### src/rtl/reg_ts_pkg.sv
// reg_ts_pkg: shared track constants and decoded-entry type for the register track selector
package reg_ts_pkg;
  localparam int RA_W = 2;
  localparam logic TRACK_RR = 1'b1;
  localparam logic TRACK_RRW = 1'b0;
  typedef struct packed {
    logic [RA_W-1:0] r1;
    logic [RA_W-1:0] r2;
    logic [RA_W-1:0] rw;
    logic rwEn;
  } decEntry_t;
endpackage

### src/rtl/reg_scoreboard.sv
// reg_scoreboard: per-register pending-write counters with busy vector and sticky underflow error
module reg_scoreboard #(
  parameter int RA_W = 2,
  parameter int CNT_W = 2
) (
  input  logic clk,
  input  logic rst,
  input  logic inc,
  input  logic [RA_W-1:0] incAddr,
  input  logic dec,
  input  logic [RA_W-1:0] decAddr,
  output logic [2**RA_W-1:0] busy,
  output logic err
);
  localparam int NREG = 2**RA_W;
  logic [CNT_W-1:0] pend [NREG];
  logic decHit;
  assign decHit = dec && pend[decAddr] != '0;
  always_comb begin
    busy = '0;
    for (int i = 0; i < NREG; i++) busy[i] = pend[i] != '0;
  end
  // An inc and a dec on the same register cancel, leaving the count unchanged.
  always_ff @(posedge clk) begin
    if (rst) begin
      for (int i = 0; i < NREG; i++) pend[i] <= '0;
      err <= 1'b0;
    end else begin
      for (int i = 0; i < NREG; i++)
        pend[i] <= pend[i] + CNT_W'(inc && incAddr == RA_W'(i)) - CNT_W'(decHit && decAddr == RA_W'(i));
      err <= err || (dec && !decHit);
    end
  end
endmodule

### src/rtl/reg_track_sel_pipe.sv
// reg_track_sel_pipe: registered register-track decoder with scoreboard stalls.
// REG_TS_ZERO_REG_EN hardwires register 0 (never written, read or tracked).
module reg_track_sel_pipe import reg_ts_pkg::*; #(
  parameter int RA_W = 2,
  parameter int CNT_W = 2
) (
  input  logic clk,
  input  logic rst,
  input  logic in_valid,
  output logic in_ready,
  input  logic track_select,
  input  logic [RA_W-1:0] r_alpha,
  input  logic [RA_W-1:0] r_beta,
  input  logic [RA_W-1:0] r_gamma,
  output logic out_valid,
  input  logic out_ready,
  output logic [RA_W-1:0] r1,
  output logic [RA_W-1:0] r2,
  output logic [RA_W-1:0] rw,
  output logic rw_en,
  input  logic wb_valid,
  input  logic [RA_W-1:0] wb_addr,
  output logic hazard,
  output logic err
);
  localparam int NREG = 2**RA_W;
  logic [RA_W-1:0] dR1, dR2, dRw;
  logic dRwEn, accept, decEn;
  logic [NREG-1:0] busy, busyEff;
  always_comb begin
    dR1 = track_select == TRACK_RR ? r_alpha : r_beta;
    dR2 = track_select == TRACK_RR ? r_beta : r_gamma;
    dRw = track_select == TRACK_RR ? '0 : r_alpha;
`ifdef REG_TS_ZERO_REG_EN
    dRwEn = track_select == TRACK_RRW && r_alpha != '0;
    decEn = wb_valid && wb_addr != '0;
    busyEff = {busy[NREG-1:1], 1'b0};
`else
    dRwEn = track_select == TRACK_RRW;
    decEn = wb_valid;
    busyEff = busy;
`endif
    hazard = in_valid && (busyEff[dR1] || busyEff[dR2] || (dRwEn && busyEff[dRw]));
    in_ready = !hazard && (!out_valid || out_ready);
    accept = in_valid && in_ready;
  end
  always_ff @(posedge clk) begin
    if (rst) begin
      out_valid <= 1'b0;
      r1 <= '0;
      r2 <= '0;
      rw <= '0;
      rw_en <= 1'b0;
    end else if (accept) begin
      out_valid <= 1'b1;
      r1 <= dR1;
      r2 <= dR2;
      rw <= dRw;
      rw_en <= dRwEn;
    end else if (out_ready) begin
      out_valid <= 1'b0;
    end
  end
  reg_scoreboard #(.RA_W(RA_W), .CNT_W(CNT_W)) uSb (
    .clk(clk),
    .rst(rst),
    .inc(accept && dRwEn),
    .incAddr(dRw),
    .dec(decEn),
    .decAddr(wb_addr),
    .busy(busy),
    .err(err)
  );
endmodule

### config.mk
export PLATFORM = ihp-sg13g2
export DESIGN_NAME = reg_track_sel_pipe
export DESIGN_NICKNAME = d
export VERILOG_FILES = /design/src/rtl/reg_ts_pkg.sv /design/src/rtl/reg_scoreboard.sv /design/src/rtl/reg_track_sel_pipe.sv
export SDC_FILE = /design/constraint.sdc
export NUM_CORES = 1
export LEC_CHECK = 0
export ABC_AREA = 1
export BUFFER_PORTS_ARGS = -buffer_cell sg13g2_buf_2
export CELL_PAD_IN_SITES_DETAIL_PLACEMENT = 0
export CELL_PAD_IN_SITES_GLOBAL_PLACEMENT = 2
export CORE_ASPECT_RATIO = 0.8
export CORE_MARGIN = 25
export CORE_UTILIZATION = 34
export CTS_CLUSTER_DIAMETER = 120
export DETAILED_ROUTE_END_ITERATION = 6
export MAX_ROUTING_LAYER = Metal4
export PLACE_DENSITY = 0.91
export SYNTH_ARGS = -nofsm -noshare
export SYNTH_HDL_FRONTEND = slang
export SYNTH_HIERARCHICAL = 1
export SYNTH_SLANG_ARGS = --single-unit
### constraint.sdc
create_clock -name clk -period 2 [get_ports clk]
set_input_delay 0.4 -clock clk [delete_from_list [all_inputs] [get_ports clk]]
set_output_delay 0.4 -clock clk [all_outputs]
set_load 0.1 [all_outputs]
**Yosys cells after proc, flatten, opt, wreduce, memory -nomap -nowiden**

Memory sizes are Yosys's and may differ from the RTL's.
Index checks and enable logic that the tools add are counted.

- Register bits: 9
- Bits in latches: 0
- Memory bits (writable): 8
- ROM bits: 0
- Bits of input ports: 14
- Output and inout port bits: 11
- Word-level logic and storage cells: 77
- Memories: 1

Memories:

| memory | depth | bits a word | read ports | clocked after memory_dff | write ports | RTL line | text |
|---|---|---|---|---|---|---|---|
| uSb.pend | 4 | 2 | 5 | 0 | 4 | reg_scoreboard.sv:16 | `logic [CNT_W-1:0] pend [NREG];` |

- Add/subtract/negate cells: 8
- Multiply operators: 0
- Divide/modulo/power cells: 0
- Order comparisons: 3
- Equality and inequality tests: 6
- Shift-type cells: 0
- Muxes and demuxes: 18
- Bitwise logic cells: 5
- Reduce and logical (&&, ||, !) cells: 30

Operator list:

| kind | count |
|---|---|
| $logic_and A1 B1 Y1 | 15 |
| $mux W2 | 7 |
| $reduce_bool A2 Y1 | 6 |
| $lt A2 B3 Y1 const B | 3 |
| $add A2 B1 Y2 | 4 |
| $eq A2 B2 Y1 const B | 4 |
| $mux W1 | 8 |
| $sub A2 B1 Y2 | 4 |
| $bmux W1 S2 | 3 |
| $eq A2 B1 Y1 const B | 2 |
| $logic_not A2 Y1 | 2 |
| $logic_or A1 B1 Y1 | 4 |
| $or A1 B1 Y1 | 4 |
| $logic_not A1 Y1 | 3 |
| $not A1 Y1 | 1 |

**Logic depth before layout (Yosys ltp)**

- Depth after elaboration: 14
- Mapped depth: 20
- Gate-level depth less buffers: 20

**Cells and area by module**

The synthesis kept the hierarchy.

Modules (own cells, without submodules):

| module | instances | cells an instance | area an instance (µm²) | sequential area each (µm²) |
|---|---|---|---|---|
| reg_track_sel_pipe | 1 | 105 | 1,277.3 | 391.9 |
| reg_scoreboard | 1 | 107 | 1,262.8 | 440.9 |

**Worst setup path after synthesis**

Ideal clock, no wire load.

- Path kind: input port to output port
- Start point: in track_select
- End point: out in_ready
- Data arrival time: 2.095 ns
- Required time: 1.600 ns
- Setup slack: -0.495 ns
- Stages: 11
- Buffers on the path: 1
- Path through: buf_16 nand2_2 nand2_2 inv_2 nand2_2 nand2_2 nand2_1 nand2_2 nor3_2 nor2b_1 nor2b_1

- Longest elaborated chain between the ends: 8
- Elaborated cells between the ends (all ways): 16
- Classes of those cells: mux: 9; bitwise: 1; reduce/logical: 6

RTL lines:

| element | RTL line | text |
|---|---|---|
| from (decl) | reg_track_sel_pipe.sv:11 | `input logic track_select,` |
| $mux W2, on equally long branches | reg_track_sel_pipe.sv:31, reg_track_sel_pipe.sv:32, reg_track_sel_pipe.sv:33 |  |
| $bmux W1 S2 | reg_track_sel_pipe.sv:43 | `hazard = in_valid && (busyEff[dR1] \|\| busyEff[dR2] \|\| (dRwEn && busyEff[dRw]));` |
| $mux W1 (implied by the code) | reg_track_sel_pipe.sv:43 |  |
| $logic_or A1 B1 Y1 or $logic_and A1 B1 Y1 (tied branches) | reg_track_sel_pipe.sv:43 |  |
| $logic_or A1 B1 Y1 (*) | reg_track_sel_pipe.sv:43 |  |
| $logic_and A1 B1 Y1 (*) | reg_track_sel_pipe.sv:43 |  |
| via hazard | reg_track_sel_pipe.sv:23 | `output logic hazard,` |
| $logic_not A1 Y1 (*) | reg_track_sel_pipe.sv:44 | `in_ready = !hazard && (!out_valid \|\| out_ready);` |
| $logic_and A1 B1 Y1 (*) | reg_track_sel_pipe.sv:44 |  |
| to (decl) | reg_track_sel_pipe.sv:10 | `output logic in_ready,` |

The timed path passes the listed nets; every way through them passes the cells marked *. The select of a mux whose other input is x is not followed.

**Worst setup path in the final report**

- Start point: in track_select
- End point: out in_ready

- Longest elaborated chain between the ends: 8
- Elaborated cells between the ends (all ways): 16
- Classes of those cells: mux: 9; bitwise: 1; reduce/logical: 6

RTL lines:

| element | RTL line | text |
|---|---|---|
| $mux W2 | reg_track_sel_pipe.sv:33 | `dRw = track_select == TRACK_RR ? '0 : r_alpha;` |
| via dRw[0] | reg_track_sel_pipe.sv:27 | `logic [RA_W-1:0] dR1, dR2, dRw;` |
| $bmux W1 S2 | reg_track_sel_pipe.sv:43 |  |
| $mux W1 (implied by the code) | reg_track_sel_pipe.sv:43 |  |
| $logic_and A1 B1 Y1 | reg_track_sel_pipe.sv:43 |  |
| $logic_or A1 B1 Y1 | reg_track_sel_pipe.sv:43 |  |
| $logic_and A1 B1 Y1 | reg_track_sel_pipe.sv:43 |  |
| $logic_not A1 Y1 | reg_track_sel_pipe.sv:44 |  |
| $logic_and A1 B1 Y1 | reg_track_sel_pipe.sv:44 |  |

The timed path passes the listed nets, and every way through them passes these cells. The select of a mux whose other input is x is not followed.

==> results_dict.tcl <==
set metrics [dict create \
    rsz0062_at_grt "false" \
    tritoncts "built" \
    insertion_delay_ns 0.19 \
    final_nets 279 \
    antenna_cells 0 \
    die_w_um 147 \
    die_y_um 127 \
    drt_first_pass_iters 4 \
    slowest_delay_ns 0.14 \
    crit_path_start_kind "input port" \
    fin_util_pct 42.1 \
    fin_skew_ns 0.00734 \
    clock-sinks 17 \
    initial_core_util_pct 35.0 \
    yosysSeqAreaShare_pct 32.8 \
    cts.clk_slew.worst_paths_ns 0.04 \
    cts_resized 0 \
    place.gp.congestion 0.618 \
    cts_root_buffer "buf_4" \
    max_slew_margin_pct 90.0 \
    final.setup.worst_slack_ns 0.133 \
    drv_cap 0 \
    post-cts-setup-buffers 0 \
    fin_setup_tns_ns 0 \
    grt-ovfl-total 0 \
    drt-total-wl_um 4580 \
    vias 1281 \
    crit_slowest_cell "buf_1" \
    criticalPathCategory "in2out" \
    yosys_register_bits 17 \
    leakage_nw 271 \
    layout_commonest_cell "nand2_1" \
    fmax_mhz 536 \
    crit_path_end_kind "primary output" \
    wl_per_cell_um 17.2 \
    wl_metal3_um 2310 \
    syn_avg_cell_area_um2 12.0 \
    crit_top_cell "nor2b_2" \
    irDropWorstVdd_v 0.00430 \
    clock_path_buffers 2 \
    antenna_found_initial 0 \
    most-common-layout-cells "nand2_1, inv_1, nor2_1" \
    maxSlewViolCount 0 \
    ant_nets 0 \
    status "finished clean" \
    drt-metal2-wl_um 2260 \
    fanout_violations 0 \
    setup_violations 0 \
    period_minus_slack_ns 1.87 \
    critPathArrivalTime_ns 1.47 \
    grt_pass1_wl_um 7700 \
    metal4WireLength_um 3 \
    coreArea_um2 7260 \
    yosysWarnings 4 \
    hold_path.class "reg2reg" \
    grt.total_usage_pct 5.05 \
    taps 0 \
    post_dp_cell_area_um2 2960 \
    hold_slack_ns 0.297 \
    drc 0 \
    post-route-period-util_pct 93.3 \
    p_per_area_nw_per_um2 304 \
    place_ws_ns 0.000970 \
    fill_cells 498 \
    syn_area_um2 2540 \
    tightest_slew_ns 0.251 \
    viasPerCell 4.82 \
    hold_buffers 0 \
    numPortBuffers 24 \
    grt_max_degree 9 \
    power.total_mw 0.930 \
    drt_iter0_drc 27 \
    seqCellArea_um2 833 \
    worstPathRequired_ns 1.60 \
    place_inst 257 \
    design_area_um2 3060 \
    h-tree-depth 2 \
    multi_input_area_um2 1420 \
    hold_viol_final 0 \
    cp_cell_sequence "buf_2 > buf_8 > nor2_2 > nand2b_2 > nand3_1 > a21oi_2 > nor3_2 > buf_1 > nor2b_2 > nor2b_2 > buf_16" \
    synth_cell_types 24 \
    io_pins 25 \
    finalNonFillerCells 266 \
    cts_buffers 5 \
    drive_gt1_share_pct 28.9 \
    dpl.hpwl_um 3910 \
    area_delta_synth_final_pct 20.4 \
    first_global_vias 1378 \
    std_cell_rows 20 \
    critPathMaxFanout 8 \
    syn_inst 212 \
    dieArea_um2 18700 \
]
## synth_stat cells
library cell | instances | share of area (%)
buf_16 | 1 | 1.8
o21ai_1 | 1 | 0.36
buf_4 | 1 | 0.57
nand3_1 | 8 | 2.9
nor2b_2 | 3 | 1.5
nand2b_2 | 3 | 1.7
nor2_2 | 1 | 0.43
nand2_1 | 46 | 13
nor2_1 | 29 | 8.3
nand4_1 | 10 | 4.3
tiehi | 2 | 0.57
xnor2_1 | 7 | 4.0
nor3_2 | 1 | 0.64
inv_1 | 29 | 6.2
dfrbpq_1 | 17 | 33
a21oi_2 | 1 | 0.57
nor2b_1 | 2 | 0.71
inv_4 | 2 | 0.86
and2_1 | 2 | 0.71
nand2b_1 | 2 | 0.71
inv_2 | 6 | 1.7
a21oi_1 | 5 | 1.8
nand2_2 | 28 | 12
nor3_1 | 5 | 1.8
## worst max-delay path: cells and delay by family
kind / cells / cell delay [ns]
AOI/OAI and AO/OA: 1 / 0.07
buffers and inverters: 4 / 0.44
and+or+nand+nor: 6 / 0.54
## sequential cells by signal, summed over array words and instances (netlist names)
name,count
out_valid,1
r1,2
r2,2
rw,2
rw_en,1
uSb/err,1
uSb/pend,8
## path summary, 6_finish.rpt
kind                            slack (ns)  cells past startpoint        endpoint            from
worst max-delay path                  0.13                     11        in_ready    track_select
worst min-delay path                  0.30                      2         uSb/err         uSb/err
worst min register to register        0.30                      2         uSb/err         uSb/err
worst max register to register        0.29                     18  uSb/pend[0][1]  uSb/pend[3][0]
## power by group
part	internal, mW	switching (mW)	total (mW)
registers	0.491	0.00807	0.499
clock network	0.0963	0.0853	0.182
logic	0.0788	0.171	0.249
## per-layer routing
metal / global-route usage, % / part of all wire (%)
Metal2: 8.08 / 49
Metal3: 6.56 / 50
Metal5: - / 0
Metal4: 0 / 0.065
## cells by family (layout without fill, tap and decap cells)
logic type | Yosys count | after routing | synth area share (%)
AND/OR/NAND/NOR | 140 | 140 | 48.8
buffers and inverters | 39 | 78 | 11.1
flip-flops | 17 | 17 | 32.8
AO/OA/AOI/OAI | 7 | 7 | 2.71
XOR/XNOR | 7 | 7 | 4.00
other | 2 | 17 | 0.571
## final cells by class
cell class / instances / share of cell area [%]
Multi-Input combinational cell: 154 / 46.4
Sequential cell: 17 / 27.2
Timing Repair Buffer: 33 / 12.2
Inverter: 37 / 7.30
Tie cell: 17 / 4.04
Clock buffer: 5 / 2.37
Clock inverter: 3 / 0.534
(Power assumes the default switching activity.)
